### config.mk
export PLATFORM = asap7
export DESIGN_NAME = mem_arbiter
export DESIGN_NICKNAME = d
export VERILOG_FILES = /design/src/rtl/mem_pkg.sv /design/src/rtl/mem_arbiter_rd_return_pipe.sv /design/src/rtl/mem_arbiter.sv
export SDC_FILE = /design/constraint.sdc
export NUM_CORES = 1
export LEC_CHECK = 0
export BUFFER_PORTS_ARGS = -buffer_cell BUFx2_ASAP7_75t_R
export CAP_MARGIN = 10
export CELL_PAD_IN_SITES_DETAIL_PLACEMENT = 1
export CELL_PAD_IN_SITES_GLOBAL_PLACEMENT = 2
export CORE_AREA = 0.5 0.5 12.1 12.3
export CORNER = TC
export DETAILED_ROUTE_END_ITERATION = 8
export DIE_AREA = 0 0 12.6 12.8
export GPL_TIMING_DRIVEN = 0
export PLACE_DENSITY = 0.8
export SYNTH_ARGS = -nofsm -noshare
export SYNTH_HDL_FRONTEND = slang
export SYNTH_SLANG_ARGS = --single-unit
### constraint.sdc
# times in ps, capacitances in fF
create_clock -name clk -period 289 [get_ports clk]
set_clock_uncertainty 5 [all_clocks]
set_input_delay 14.45 -clock clk [delete_from_list [all_inputs] [get_ports clk]]
set_output_delay 14.45 -clock clk [all_outputs]
set_load 1 [all_outputs]
### src/rtl/mem_pkg.sv
// Shared definitions for the two-master RAM arbiter: the command encoding,
// the arbiter state encoding and the idle-arbitration helper.
package mem_pkg;

    localparam logic [1:0] MEM_NONE    = 2'b00;
    localparam logic [1:0] MEM_MREAD   = 2'b01;
    localparam logic [1:0] MEM_MWRITE  = 2'b10;
    localparam logic [1:0] MEM_ILLEGAL = 2'b11;

    localparam int MAX_RD_LAT = 4;

    typedef enum logic [1:0] {
        ARB_IDLE = 2'b00,
        ARB_OWN0 = 2'b01,
        ARB_OWN1 = 2'b10
    } arb_state_t;

    // Only MREAD and MWRITE count as requests; NONE and the illegal code do not.
    function automatic logic is_req(input logic [1:0] cmd);
        return (cmd == MEM_MREAD) || (cmd == MEM_MWRITE);
    endfunction

    // Idle arbitration, returned as {valid, winner}. When both masters
    // request, the one that was not granted most recently wins.
    function automatic logic [1:0] pick_idle(input logic req0, input logic req1,
                                             input logic last);
        logic [1:0] res;
        if (req0 && req1) begin
            res = {1'b1, ~last};
        end else if (req0) begin
            res = {1'b1, 1'b0};
        end else if (req1) begin
            res = {1'b1, 1'b1};
        end else begin
            res = {1'b0, 1'b0};
        end
        return res;
    endfunction

endpackage

### src/rtl/mem_arbiter_rd_return_pipe.sv
// Read-return pipeline: carries {valid, owner} of each granted read for
// RD_LAT cycles so the returning RAM data can be steered to its master.
module rd_return_pipe
    import mem_pkg::*;
#(
    parameter int RD_LAT = 1
) (
    input  logic clk,
    input  logic reset,
    input  logic i_push_valid,
    input  logic i_push_tag,
    output logic o_pop_valid,
    output logic o_pop_tag
);

    // Latency is kept within the supported 1..MAX_RD_LAT range.
    localparam int DEPTH = (RD_LAT < 1) ? 1 : ((RD_LAT > MAX_RD_LAT) ? MAX_RD_LAT : RD_LAT);

    logic [DEPTH-1:0] r_valid;
    logic [DEPTH-1:0] r_tag;

    // Shift the read tags one stage per cycle; reset drops every read in flight.
    always_ff @(posedge clk) begin
        if (reset) begin
            r_valid <= {DEPTH{1'b0}};
            r_tag   <= {DEPTH{1'b0}};
        end else begin
            r_valid[0] <= i_push_valid;
            r_tag[0]   <= i_push_tag;
            for (int i = 1; i < DEPTH; i++) begin
                r_valid[i] <= r_valid[i-1];
                r_tag[i]   <= r_tag[i-1];
            end
        end
    end

    assign o_pop_valid = r_valid[DEPTH-1];
    assign o_pop_tag   = r_tag[DEPTH-1];

endmodule

### src/rtl/mem_arbiter.sv
// Two-master arbiter in front of the shared instruction/data RAM. Master 0
// is the CPU, master 1 the DMA/debug loader. Ownership is sticky, bounded by
// MAX_HOLD while the other master waits, and read data is routed back to
// its requester RD_LAT cycles after the grant.
module mem_arbiter
    import mem_pkg::*;
#(
    parameter int ADDR_W   = 9,
    parameter int DATA_W   = 16,
    parameter int RD_LAT   = 1,
    parameter int MAX_HOLD = 8
) (
    input  logic              clk,
    input  logic              reset,
    input  logic [1:0]        m0_cmd,
    input  logic [ADDR_W-1:0] m0_addr,
    input  logic [DATA_W-1:0] m0_wdata,
    output logic              m0_gnt,
    output logic              m0_rvalid,
    output logic [DATA_W-1:0] m0_rdata,
    input  logic [1:0]        m1_cmd,
    input  logic [ADDR_W-1:0] m1_addr,
    input  logic [DATA_W-1:0] m1_wdata,
    output logic              m1_gnt,
    output logic              m1_rvalid,
    output logic [DATA_W-1:0] m1_rdata,
    output logic [1:0]        mem_cmd,
    output logic [ADDR_W-1:0] mem_addr,
    output logic [DATA_W-1:0] mem_wdata,
    input  logic [DATA_W-1:0] mem_rdata,
    output logic              err
);

    localparam int HOLD_W = $clog2(MAX_HOLD + 1);
    localparam logic [HOLD_W-1:0] HOLD_LAST = HOLD_W'(MAX_HOLD - 1);

    arb_state_t        r_state;
    arb_state_t        w_state_nxt;
    logic              r_last;
    logic              w_last_nxt;
    logic [HOLD_W-1:0] r_hold;
    logic [HOLD_W-1:0] w_hold_nxt;
    logic              r_err;
    logic [DATA_W-1:0] r_rdata0;
    logic [DATA_W-1:0] r_rdata1;

    logic       w_req0;
    logic       w_req1;
    logic [1:0] w_pick;
    logic       w_win_valid;
    logic       w_win;
    logic       w_same_owner;
    logic       w_other_req;
    logic       w_push;
    logic       w_pop_valid;
    logic       w_pop_tag;
    logic       w_rvalid0;
    logic       w_rvalid1;

    // Pick this cycle's winner: the owner keeps the RAM unless its hold has
    // run out while the other master waits; a non-requesting owner falls back
    // to idle arbitration. Nothing wins during reset.
    always_comb begin
        w_req0      = is_req(m0_cmd);
        w_req1      = is_req(m1_cmd);
        w_pick      = pick_idle(w_req0, w_req1, r_last);
        w_win_valid = 1'b0;
        w_win       = 1'b0;
        if (reset) begin
            w_win_valid = 1'b0;
            w_win       = 1'b0;
        end else begin
            case (r_state)
                ARB_OWN0: begin
                    if (w_req0) begin
                        w_win_valid = 1'b1;
                        w_win       = w_req1 && (r_hold == HOLD_LAST);
                    end else begin
                        w_win_valid = w_pick[1];
                        w_win       = w_pick[0];
                    end
                end
                ARB_OWN1: begin
                    if (w_req1) begin
                        w_win_valid = 1'b1;
                        w_win       = !(w_req0 && (r_hold == HOLD_LAST));
                    end else begin
                        w_win_valid = w_pick[1];
                        w_win       = w_pick[0];
                    end
                end
                default: begin
                    w_win_valid = w_pick[1];
                    w_win       = w_pick[0];
                end
            endcase
        end
    end

    // Next owner state, most recent grantee and hold count.
    always_comb begin
        w_same_owner = ((r_state == ARB_OWN0) && !w_win) || ((r_state == ARB_OWN1) && w_win);
        w_other_req  = w_win ? w_req0 : w_req1;
        w_state_nxt  = ARB_IDLE;
        w_last_nxt   = r_last;
        w_hold_nxt   = {HOLD_W{1'b0}};
        if (w_win_valid) begin
            w_state_nxt = w_win ? ARB_OWN1 : ARB_OWN0;
            w_last_nxt  = w_win;
            if (w_same_owner && w_other_req) begin
                if (r_hold == HOLD_LAST) begin
                    w_hold_nxt = HOLD_LAST;
                end else begin
                    w_hold_nxt = r_hold + HOLD_W'(1);
                end
            end else begin
                w_hold_nxt = {HOLD_W{1'b0}};
            end
        end else begin
            w_state_nxt = ARB_IDLE;
            w_last_nxt  = r_last;
            w_hold_nxt  = {HOLD_W{1'b0}};
        end
    end

    // Grants, RAM command mux and read-return steering.
    always_comb begin
        m0_gnt    = w_win_valid && !w_win;
        m1_gnt    = w_win_valid && w_win;
        mem_cmd   = MEM_NONE;
        mem_addr  = {ADDR_W{1'b0}};
        mem_wdata = {DATA_W{1'b0}};
        if (m1_gnt) begin
            mem_cmd   = m1_cmd;
            mem_addr  = m1_addr;
            mem_wdata = m1_wdata;
        end else if (m0_gnt) begin
            mem_cmd   = m0_cmd;
            mem_addr  = m0_addr;
            mem_wdata = m0_wdata;
        end else begin
            mem_cmd   = MEM_NONE;
            mem_addr  = {ADDR_W{1'b0}};
            mem_wdata = {DATA_W{1'b0}};
        end
        w_push    = w_win_valid && (mem_cmd == MEM_MREAD);
        w_rvalid0 = !reset && w_pop_valid && !w_pop_tag;
        w_rvalid1 = !reset && w_pop_valid && w_pop_tag;
        m0_rvalid = w_rvalid0;
        m1_rvalid = w_rvalid1;
        m0_rdata  = w_rvalid0 ? mem_rdata : r_rdata0;
        m1_rdata  = w_rvalid1 ? mem_rdata : r_rdata1;
    end

    // Arbiter state register; last starts at 1 so master 0 wins the first contention.
    always_ff @(posedge clk) begin
        if (reset) begin
            r_state <= ARB_IDLE;
            r_last  <= 1'b1;
            r_hold  <= {HOLD_W{1'b0}};
        end else begin
            r_state <= w_state_nxt;
            r_last  <= w_last_nxt;
            r_hold  <= w_hold_nxt;
        end
    end

    // Sticky illegal-command flag and per-master copies of the last returned read data.
    always_ff @(posedge clk) begin
        if (reset) begin
            r_err    <= 1'b0;
            r_rdata0 <= {DATA_W{1'b0}};
            r_rdata1 <= {DATA_W{1'b0}};
        end else begin
            if ((m0_cmd == MEM_ILLEGAL) || (m1_cmd == MEM_ILLEGAL)) begin
                r_err <= 1'b1;
            end
            if (w_rvalid0) begin
                r_rdata0 <= mem_rdata;
            end
            if (w_rvalid1) begin
                r_rdata1 <= mem_rdata;
            end
        end
    end

    assign err = r_err;

    rd_return_pipe #(
        .RD_LAT(RD_LAT)
    ) u_rd_return_pipe (
        .clk         (clk),
        .reset       (reset),
        .i_push_valid(w_push),
        .i_push_tag  (w_win),
        .o_pop_valid (w_pop_valid),
        .o_pop_tag   (w_pop_tag)
    );

endmodule

==> results, run 1 <==
- The flow ran to the end, but the final reports show violations.
- The checks that failed: negative setup slack.
- The final layout contains approximately 510 nets.
- The final worst-path cycle share is 1.18.
- The maximum clock frequency is 2940 MHz.
- The global-route congestion overflow total is 0.
- The maximum single-stage delay on the critical path is 58 ps.
- The number of nets produced by synthesis is 323.
- The root buffer cell chosen for the clock tree is BUFx4.
- Setup violations remaining at the end of the flow were counted as 29.
- The TritonCTS buffer count is 5.
- The commonest register cell after synthesis is DFFHQNx1.
- The worst hold path belongs to the class primary input to flop.
- The category of the critical setup timing path is flop to primary output.
- The synthesized area divided by synthesized cell count is 0.130 um2.
- The number of cells produced by synthesis is 251.
- For this design the ratio of total power to cell area is between 9000 and 10,000 mW/mm2.
- Counting flops with an async set or reset pin after synthesis yields a share of 0.
- The critical path goes through OR3x1 > OR4x1 > AO32x2 > BUFx6f > AO32x1 > BUFx3.
- The routed design has 958 um of wire.
- In this run the critical register-to-register path is captured at u_rd_return_pipe.o_pop_valid$_SDFF_PP0_.
- The depth of the worst register-to-register path is 6.
- The mapped cell area is between 30 and 40 um2.
- The maximum level of the CTS H-tree is 2.
- The cell depth of the worst setup path is 6.
- The pin count of the biggest net entering global routing is 13.
- After clock tree synthesis, the clock-pin slew on the worst setup and hold paths is between 20 and 25 ps.
- The initial utilization of the core area, before any placement, comes to 0.243.
- The CTS tree is done.
- Setup repair after global routing could not meet its margin everywhere.
- The end point of the critical path is mem_addr[2].
- IR analysis of the VDD net gives a maximum drop of 0.00214 V.
- The data arrival time of the critical path is 321 ps.
- For this run, design rule violations remaining after detail routing come to 0.
- The die covers about 160 um2.
- The via count of the first global-routing pass is 3,285.
- The clock passes through at most 2 buffers.
- The number of placed I/O pins is 136.
- The die is 12.6 um wide.
- The fraction of layout cells with a size suffix above 1 is 0.683.
- The height of the die is 12.8 um.
- Across all register-to-register paths, the minimum setup slack is 16 ps.
- The average via count per standard cell is 6.13.
- For this design, the slowest cell found on the critical path is DFFHQNx1.
- The nature of the critical path startpoint is a flop.
- The number of flip-flops and latches in the synthesized netlist is 42.
- For the pin with the worst max-slew slack, the measured transition is approximately 74 ps.
- Across every metal layer, demand over resource in global routing totals 0.0726.
- Ranked by total cell area, the synthesized netlist is headed by DFFHQNx1 (38%), OA21x2 (11%), AO32x1 (10%).
- The data required time of the worst path is 270 ps.
- The port buffer count is about 140.
- The global-route wire length before repair is 1510 um.
- The static leakage is 55.3 nW.
- The number of rows in the core area is 43.
- The first TritonRoute pass finished after 4 iterations.
- The highest fanout seen on the critical path is 6.
- The number of slew-limit violations in the final report is 0.
- In the post-synthesis netlist, the cell with the most instances is DFFHQNx1.
- Detailed placement finished with a half-perimeter wire length of approximately 700 um.
- After detailed routing, the average wire length per cell comes to 1.84 um.
- The DRC violation total after the first TritonRoute iteration is 44.
- The total vias in the final route is 3,199.
- The sequential fraction of the synthesis area is 0.376.
- The core outline area is roughly 130 um2.
- In this run, distinct cell masters in the synthesized netlist total 24.
- The synthesized design spends more area on one cell type than any other, namely DFFHQNx1.
- The tightest hold path in the finished design has a slack of 5.14 ps.
- For the final routed database, the setup TNS stands at -1393 ps.
- The clock period minus worst slack is 340 ps.
- From synthesis to final layout, the design area changed by 57.7%.
- Broken down by cell family, the worst path's largest delay share belongs to compound AO/OA/AOI/OAI gates.
- The routability congestion estimate is 0.562.
- The worst max-slew margin expressed relative to the limit is 0.769.
- The standard cell area after detailed placement is 44.9 um2.
- The post-route worst setup slack is -51.5 ps.
- The number of antenna diodes in the final layout is 0.
- Across the run, the number of max-cap violations was 0.
- The detail route stage leaves a number of antenna-violating nets equal to 0.
- The fraction of post-synthesis cell area in the top cell type by area is 0.376.
- The source of the worst register-to-register timing path is r_hold[1]$_SDFF_PP0_.
- The number of endpoints with negative hold slack in the final report was 0.
- The tree built by TritonCTS fans out to 42 sinks.
- STA classifies the critical path endpoint as a primary output.
- The commonest cells after synthesis are DFFHQNx1 (42), OA21x2 (34), AO32x1 (29), AND2x2 (20).
- The number of synthesis warnings is 1.
- In this run the most critical hold path is launched from m0_cmd[1].
- The final instance area is 51.3 um2.
- The launching element of the worst setup path is r_hold[1]$_SDFF_PP0_.
- Counting instances, the worst hold path has a depth of 3.
- Together, buffers and inverters on the worst path number 2.
- The clock latency on the worst-skew pair is 56 ps.
[cells in the final DEF (no fill, tap or decap), drive strengths merged]
master and instances:
BUF 207, DFFHQN 42, OA21 34, AO32 29
AND2 20, NAND2 18, NOR2 18, AND3 17
OR2 17, INV 9, OA211 5, XNOR2 4
AO21 4, OA31 3, OR3 2, NOR3 1
AND4 1, OR4 1, AO211 1, AOI21 1
XOR2 1, AO22 1
[state kept, by name, indices dropped and copies added, names as in the netlist]
signal / count
r_hold: 4
u_rd_return_pipe.o_pop_tag: 1
u_rd_return_pipe.o_pop_valid: 1
r_rdata0: 16
r_last: 1
err: 1
r_state: 2
r_rdata1: 16
[how the worst min path moves through the flow]
stage | slack (ps) | endpoint
2_1_floorplan | 16 | u_rd_return_pipe.o_pop_valid$_SDFF_PP0_
3_3_place_gp | 41 | u_rd_return_pipe.o_pop_valid$_SDFF_PP0_
3_5_place_dp | 41 | u_rd_return_pipe.o_pop_valid$_SDFF_PP0_
4_1_cts | 4 | err$_SDFFE_PP0P_
5_1_grt | 5 | err$_SDFFE_PP0P_
6_report | 5 | err$_SDFFE_PP0P_
[kinds of logic (layout without fill, tap and decap cells)]
kind of cell / Yosys count / after routing / synth area share
flip-flops: 42 / 42 / 0.376
AND/OR/NAND/NOR: 95 / 95 / 0.258
XOR/XNOR: 5 / 5 / 0.0246
buffers and inverters: 31 / 216 / 0.0667
AO/OA/AOI/OAI: 78 / 78 / 0.274
[tightest hold or removal path, cell delays in order]
cell	delay, ps
BUFx2	19
AO22x1	25
OA21x2	24
[per-layer routing]
| metal | vias to the layer above | track usage | wire length, um |
|---|---|---|---|
| M1 | 1259 | - | - |
| M2 | 1652 | 0.153 | 381 |
| M3 | 210 | 0.149 | 455 |
| M4 | 78 | 0.0286 | 82 |
| M5 | 0 | 0.0221 | 39 |
| M6 | 0 | 0 | 0 |
| M7 | - | 0 | 0 |
[area by class of cell]
type                       instances  area, um2
buffer                            19       2.39
clock buffer                       7      0.919
fill                             874       82.8
inverter                           9      0.394
multi-input combinational        178       18.5
sequential                        42       12.3
tap                               86       2.51
timing repair buffer             181       14.4
[timing repair]
action                                  in CTS  in global routing
pin swaps                                   35                  3
hold buffers                                22                  0
setup buffers                               16                  4
endpoints found under the setup margin      63                 51
resized for setup                           64                  4
cloned                                       4                  0
hold endpoints to repair                    35                  0
[report_power, final]
group	internal [mW]	switching [mW]
combinational	0.0993	0.0650
clock	0.0603	0.0546
sequential	0.183	0.00487
total	0.343	0.125
[metrics by stage]
| stage | power, mW | setup slack (ps) | util | std cells |
|---|---|---|---|---|
| after floorplan | 0.273 | 18.1 | - | 251 |
| after global placement | 0.326 | -12.2 | 0.335 | 472 |
| after detailed placement | 0.327 | -13.5 | 0.335 | 472 |
| after CTS | 0.469 | -52.5 | 0.379 | 519 |
| after global routing | 0.483 | -62.3 | 0.383 | 522 |
| final | 0.467 | -51.5 | 0.383 | 522 |
Power figures use the tool's default switching activity.
==> run 2: changes to the inputs <==
Settings changed: CORE_AREA 0.5 0.5 12.1 12.3 to 0.5 0.5 12.3 12.5, DIE_AREA 0 0 12.6 12.8 to 0 0 12.8 13.
Clock period 289 ps to 310 ps, I/O delays scaled along.
==> results, run 2 (synthesis gave the netlist of run 1 again) <==
- The data required time of the worst path is 290 ps (+20 ps).
- The nature of the critical path startpoint is a flop.
- The TritonCTS buffer count is 5 (unchanged).
- The cell sitting at the root of the clock tree is a BUFx4.
- The run finished, with violations left.
- The instance count after placement with tap cells included was 474 (+0.42%).
- The post-route worst setup slack came to -35.7 ps (+15.7 ps).
- The pin count of the biggest net entering global routing is 15 (+2).
- The switching share of power is 0.257 (-0.00955).
- The final antenna diode count is 0 (unchanged).
- The synthesis-to-finish area growth is 54.2%.
- The buffer levels on the longest clock path was 2 (unchanged).
- The cell-internal power is 0.347 mW (+1.1%).
- The largest registers in the layout are r_rdata0 (16), r_rdata1 (16), r_hold (4).
- The maximum level of the CTS H-tree is 2 (unchanged).
- The total iterations of the first detailed-routing run is 4 (unchanged).
- The clock share of power is 0.325 (+0.079).
- The final HPWL from detailed placement is 724 um (+1.7%).
- The combinational share of power is 0.299 (-0.053).
- The static leakage is 51.9 nW (-6.1%).
- The share of the core filled with cells in the final layout came to 0.361 (-0.0220).
- The post-placement worst setup slack is 6.80 ps (+20.3 ps).
- The global-route wire length before repair is 1460 um (-3.1%).
- The port buffer count is 135 (unchanged).
- The fraction of layout cells with a size suffix above 1 came to 0.679 (-0.00442).
- The worst max-slew margin expressed relative to the limit is 0.782 (+0.0128).
- The horizontal extent of the die is 12.8 um (+1.6%).
- The part of the total power dissipated in sequential elements is 0.376 (-0.026).
- Setup repair after global routing could not meet its margin everywhere.
- The highest fanout seen on the critical path is 5 (-1).
- The routability congestion estimate was 0.607 (+8.0%).
- For this run, the top clock speed supported by timing is around 2900 MHz.
- The global-route track usage on M3 is 0.145 (-0.00427).
- The total vias in the final route was 3,179 (-0.63%).
- The full die area is 166 um2 (+3.2%).
- The core outline area is 139 um2 (+3.8%).
- The average wire length per cell after detail routing was 1.84 um (+0.14%).
- The reported net switching power is 0.120 mW (-3.8%).
- The total routing usage reported by global routing came to 0.0690 (-0.00358).
- The number of sinks driven by the clock tree is 42 (unchanged).
- The number of placed I/O pins is 136 (unchanged).
- The number of endpoints with negative hold slack in the final report came to 0 (unchanged).
- The overall power is 0.466 mW (-0.23%).
- The M4 routing resource usage after global routing is 0.0335 (+0.00487).
- The DRC violation total after the first TritonRoute iteration was 44 (unchanged).
- The number of rows in the core area was 44 (+2.3%).
- The checks that failed: negative setup slack.
- The total number of nets in the final design is 501 (-1.4%).
- The non-filler instance count after layout is 518 (-0.77%).
- The residual DRC count was 0 (unchanged).
- The most common cell after layout, fill and taps aside is BUFx2.
- The global-route congestion overflow total is 0 (unchanged).
- The number of nets with antenna violations after detailed routing was 0 (unchanged).
- The critical path endpoint category is a primary output.
- The clock transition at the registers of the reported paths is 27 ps (+3 ps).
- The via count of the first global-routing pass is 3,240 (-1.4%).
- The clock period minus worst slack is between 300 and 400 ps.
- The final-layout fill cell count is 871 (-0.34%).
- Of the available clock period, the critical path in the final layout requires 1.12.
- The power density of the placed cells is 9290 mW/mm2 (+2.0%).
- The number of maximum-capacitance constraint violations is 0 (unchanged).
- The final instance area is 50.2 um2 (-2.2%).
- The transition time at the pin with the least slew margin is 69.8 ps (-4.11 ps).
- In the layout the commonest cells are BUFx2 (155), DFFHQNx1 (41), OA21x2 (34).
- The number of slew-limit violations in the final report is 0 (unchanged).
- The average via count per standard cell was 6.14 (+0.14%).
- The busiest layer in global routing is M3.
- TritonCTS built the clock tree.
- The height of the die was 13 um (+1.6%).
- The class of the worst hold path is primary input to flop.
- The standard cell area after detailed placement is 45.0 um2 (+0.13%).
- The M2 track demand over resource is 0.136 (-0.0166).
- The initial standard-cell utilization of the core is 0.234 (-0.00879).
- The worst setup path is of the flop to primary output kind.
- The final-layout setup total negative slack was -946 ps (+446 ps).
- The tightest hold margin was 1.08 ps (-4.06 ps).
- The highest ir drop seen on vdd is 0.00317 V (+48%).
- The data arrival time of the critical path is 325 ps (+4 ps).
- The clock latency on the worst-skew pair came to 57 ps (about the same).
- The final setup violation count is 28 (-3.4%).
- The detailed-route wire length was 952 um (-0.63%).
## run 2: changes by cell type in the layout (fill, tap and decap cells not counted), moves of 2 or more
cell,previous run,this run
BUFx3,48,29
BUFx24,0,2
BUFx10,2,0
BUFx12f,3,0
BUFx2,136,155
BUFx6f,12,7
## run 2: per-layer routing
layer | vias to the layer above | wire length [um] | part of all wire
M5 | 0 | 36 | 0.038
M2 | 1660 | 354 | 0.37
M7 | - | 0 | 0
M4 | 72 | 94 | 0.099
M6 | 0 | 0 | 0
M1 | 1246 | - | -
M3 | 201 | 466 | 0.49
## run 2: path summary, 6_finish.rpt
check | cells after the start | slack [ps] | end | start
setup / recovery | 6 | -36 | mem_wdata[8] | r_hold[1]$_SDFF_PP0_
hold / removal | 3 | 1 | err$_SDFFE_PP0P_ | m0_cmd[1]
setup reg to reg | 7 | 33 | u_rd_return_pipe.o_pop_valid$_SDFF_PP0_ | r_hold[1]$_SDFF_PP0_
hold reg to reg | 2 | 63 | err$_SDFFE_PP0P_ | err$_SDFFE_PP0P_
## run 2: timing repair
item	4_1_cts	5_1_grt
gates cloned	2	1
resized for setup	23	11
setup buffers	7	6
hold buffers	21	1
endpoints found under the hold margin	34	1
setup endpoints to repair	48	51
pin swaps	5	3
## run 2: power groups by stage
stage,combinational [mW],clock (mW),sequential [mW]
detailed placement,0.123,0,0.182
global placement,0.122,0,0.182
floorplan,0.0731,0,0.182
finish,0.139,0.152,0.175
CTS,0.136,0.153,0.175
global route,0.146,0.158,0.176
## run 2: worst max-delay path, stage by stage (launching register included)
cell and delay, ps:
DFFHQNx1 64, OR3x1 42, OR4x1 38, AO32x2 43, BUFx3 26, AO32x1 32, BUFx2 21
## run 2: final cells by class
class,count,area [um2],area share
repair buffers,173,13.1,0.261
multi-input cells,178,18.4,0.367
plain buffers,20,1.98,0.0395
flip-flops and latches,42,12.3,0.244
clock inverters,1,0.0729,0.00145
well taps,88,2.57,0.0511
inverters,9,0.394,0.00784
clock buffers,7,1.39,0.0276
==> run 3: changes to the inputs <==
Settings changed: ABC_AREA set to 1, CELL_PAD_IN_SITES_DETAIL_PLACEMENT 1 to unset, CELL_PAD_IN_SITES_GLOBAL_PLACEMENT 2 to unset, CORE_AREA 0.5 0.5 12.3 12.5 to 0.5 0.5 12.4 12.6, DIE_AREA 0 0 12.8 13 to 0 0 12.9 13.1, PLACE_DENSITY 0.8 to 0.56, SYNTH_HIERARCHICAL set to 1, SYNTH_MINIMUM_KEEP_SIZE set to 0.
==> results, run 3 <==
- The length of routed M3 wiring was 367 um (-21%).
- The total vias in the final route came to 2,897 (-8.9%).
- The number of nets with antenna violations after detailed routing came to 0 (unchanged).
- The initial standard-cell utilization of the core is 0.246 (+0.0124).
- The power density of the placed cells is 8030 mW/mm2 (-14%).
- The most repeated cell in the gate-level netlist after synthesis is DFFHQNx1.
- The highest fanout seen on the critical path is 6 (+1).
- The number of nets produced by synthesis came to 365 (+13%).
- The number of library cell types mapped by synthesis is 23 (-4.2%).
- The non-filler instance count after layout is 561 (+8.3%).
- The mapped cell area is 34.6 um2 (+6.3%).
- The fraction of post-synthesis cell area in the top cell type by area is 0.354 (-0.0222).
- The final-layout fill cell count is 693 (-20%).
- The routed wire length on M4 is 116 um (+23%).
- The average via count per standard cell was 5.16 (-16%).
- The number of slew-limit violations in the final report is 0 (unchanged).
- The worst max-slew margin expressed relative to the limit was 0.836 (+0.0544).
- The clock transition at the registers of the reported paths is 24 ps (-3 ps).
- The global-route congestion overflow total is 0 (unchanged).
- The DRC violation total after the first TritonRoute iteration is 26 (-41%).
- The number of rows in the core area came to 44 (unchanged).
- The overall power is 0.422 mW (-9.5%).
- The number of cells produced by synthesis is 293 (+17%).
- The pin count of the biggest net entering global routing is 14 (-1).
- The path class of the tightest hold or removal check is primary input to flop.
- The source of the worst register-to-register timing path is r_state[1]$_SDFF_PP0_.
- STA classifies the critical path endpoint as a primary output.
- The data arrival time of the critical path was 308 ps (-17 ps).
- The cell accounting for the most synthesized area is DFFHQNx1.
- Walking the worst path, the cells encountered are INVx1 > NOR2x1 > NOR3x1 > OAI21x1 > AND2x4 > BUFx6f > BUFx12f > NAND2x2 > OAI21x1 > BUFx3.
- The slowest cell on the critical path is DFFHQNx1.
- The launch instance of the worst min-delay path is m0_cmd[0].
- The fraction of registers with async set or reset after synthesis came to 0 (unchanged).
- The final reports fail on negative setup slack.
- The number of sinks driven by the clock tree is 42 (unchanged).
- Leaving out fill and tap cells, the most frequent cell in the layout is BUFx2.
- The core outline area is 140 um2 (+0.92%).
- The number of maximum-capacitance constraint violations was 0 (unchanged).
- The largest registers in the layout are r_rdata0 (16), r_rdata1 (16), r_hold (4).
- The post-route worst setup slack is -18.6 ps (+17.2 ps).
- In the synthesized netlist, the cells that appear most often are DFFHQNx1 (42), AND2x2 (37), INVx1 (36), NOR2x1 (36), AO21x1 (35).
- The data required time of the worst path is 290 ps (about the same).
- The commonest register cell after synthesis is DFFHQNx1.
- The instance count after placement with tap cells included was 516 (+8.9%).
- The maximum clock frequency was 3040 MHz (+5.2%).
- Leaving out fill and tap cells, the most frequent cells in the layout are BUFx2 (139), DFFHQNx1 (42), BUFx3 (38).
- The clock latency on the worst-skew pair is 56 ps (about the same).
- The port buffer count is 135 (unchanged).
- The clock period minus worst slack is 329 ps (-17.2 ps).
- The maximum level of the CTS H-tree is 2 (unchanged).
- The routability congestion estimate is 0.563 (-7.3%).
- The height of the die is 13.1 um (+0.77%).
- The TritonCTS buffer count came to 5 (unchanged).
- The via count of the first global-routing pass is 2,981 (-8.0%).
- The final HPWL from detailed placement is 649 um (-10%).
- The buffer levels on the longest clock path came to 2 (unchanged).
- The launching element of the worst setup path is r_state[1]$_SDFF_PP0_.
- The fraction of layout cells with a size suffix above 1 is 0.554 (-0.125).
- The static leakage came to 54.0 nW (+4.0%).
- The number of endpoints with negative hold slack in the final report is 0 (unchanged).
- By area the synthesized netlist is led by DFFHQNx1 (35%), OAI21x1 (9.4%), AND2x2 (9.4%).
- The total iterations of the first detailed-routing run came to 3 (-1).
- The sequential fraction of the synthesis area was 0.354 (-0.0222).
- The transition time at the pin with the least slew margin is 52.4 ps (-17.4 ps).
- The final antenna diode count is 0 (unchanged).
- The total routing usage reported by global routing is 0.0611 (-0.00787).
- The full die area is 169 um2 (+1.6%).
- The detailed-route wire length is 825 um (-13%).
- The number of placed I/O pins came to 136 (unchanged).
- TritonCTS built the clock tree.
- The final setup violation count is 27 (-3.6%).
- The average wire length per cell after detail routing is 1.47 um (-20%).
- The worst setup path is of the flop to primary output kind.
- The maximum single-stage delay on the critical path is 69 ps (+5 ps).
- The synthesized area divided by synthesized cell count was 0.118 um2 (-9.0%).
- The nature of the critical path startpoint is a flop.
- The number of flip-flops and latches in the synthesized netlist was 42 (unchanged).
- The horizontal extent of the die came to 12.9 um (+0.78%).
- Counting stages on the worst path, the most repeated cell is OAI21x1.
- The total number of nets in the final design is 544 (+8.6%).
- The highest ir drop seen on vdd is 0.00227 V (-28%).
- The final worst-path cycle share was 1.06 (-0.0554).
- The residual DRC count is 0 (unchanged).
- The synthesis-to-finish area growth is 52.0%.
- The cell sitting at the root of the clock tree is a BUFx4.
- The detailed-routing wirelength on M2 is 324 um (-8.5%).
- The run finished, with violations left.
- The share of the core filled with cells in the final layout is 0.374 (+0.0138).
- The number of synthesis warnings is 33 (+32).
- Setup repair after global routing could not meet its margin everywhere.
- The global-route wire length before repair is 1320 um (-9.9%).
run 3: area by class of cell:
type / count / area [um2] / area share
flip-flops and latches: 42 / 12.2 / 0.233
inverters: 43 / 2.01 / 0.0382
well taps: 88 / 2.57 / 0.0488
repair buffers: 173 / 13.6 / 0.259
clock inverters: 1 / 0.0729 / 0.00139
plain buffers: 16 / 1.88 / 0.0358
multi-input cells: 191 / 19.3 / 0.367
clock buffers: 7 / 0.919 / 0.0175
run 3: path summary, 6_finish.rpt:
check / end / slack, ps / cells after the start
hold / removal: err$_SDFFE_PP0P_ / 3 / 3
setup reg to reg: u_rd_return_pipe/o_pop_valid$_SDFF_PP0_ / 17 / 13
setup / recovery: mem_cmd[1] / -19 / 10
hold reg to reg: err$_SDFFE_PP0P_ / 62 / 2
run 3: through the flow:
step	instance area [um2]	setup TNS [ps]	worst slack, ps	hold slack (ps)
3_5_place_dp	47.0	0	11.2	37.1
2_1_floorplan	34.6	0	46.4	6.40
3_3_place_gp	47.0	0	13.8	36.8
6_report	52.6	-362	-18.6	2.78
4_1_cts	51.8	-414	-21.1	3.37
5_1_grt	52.6	-711	-30.0	2.87
run 3: cell families (layout without fill, tap and decap cells):
logic type / count (synthesis) / count (layout) / synth area share
AND/OR/NAND/NOR: 113 / 113 / 0.300
buffers and inverters: 60 / 240 / 0.109
XOR/XNOR: 3 / 3 / 0.0147
AO/OA/AOI/OAI: 75 / 75 / 0.223
flip-flops: 42 / 42 / 0.354
run 3: worst max-delay path: cells and delay by family (launching register included):
kind | cells | cell delay, ps
flip-flops | 1 | 69
buffers and inverters | 4 | 77
AND/OR/NAND/NOR | 4 | 74
AO/OA/AOI/OAI | 2 | 29
run 3: power breakdown:
group	total, mW	switching (mW)	leakage, nW	internal (mW)
combinational	0.142	0.0655	43.5	0.0768
clock	0.110	0.0525	1.29	0.0575
sequential	0.170	0.00294	9.25	0.167
run 3: what timing repair did:
| action | 4_1_cts | 5_1_grt |
|---|---|---|
| pin swaps | 10 | 4 |
| endpoints found under the hold margin | 34 | 0 |
| gates resized for setup | 38 | 7 |
| setup endpoints to repair | 28 | 38 |
| setup buffers | 14 | 6 |
| gates cloned | 0 | 0 |
| hold buffers | 18 | 0 |
run 3: per-layer routing:
metal	vias to the layer above	share of wire	global-route usage
M5	0	0.021	0.0124
M6	0	0	0
M4	33	0.14	0.0387
M2	1412	0.39	0.126
M3	200	0.44	0.121
M7	-	0	0
M1	1252	-	-
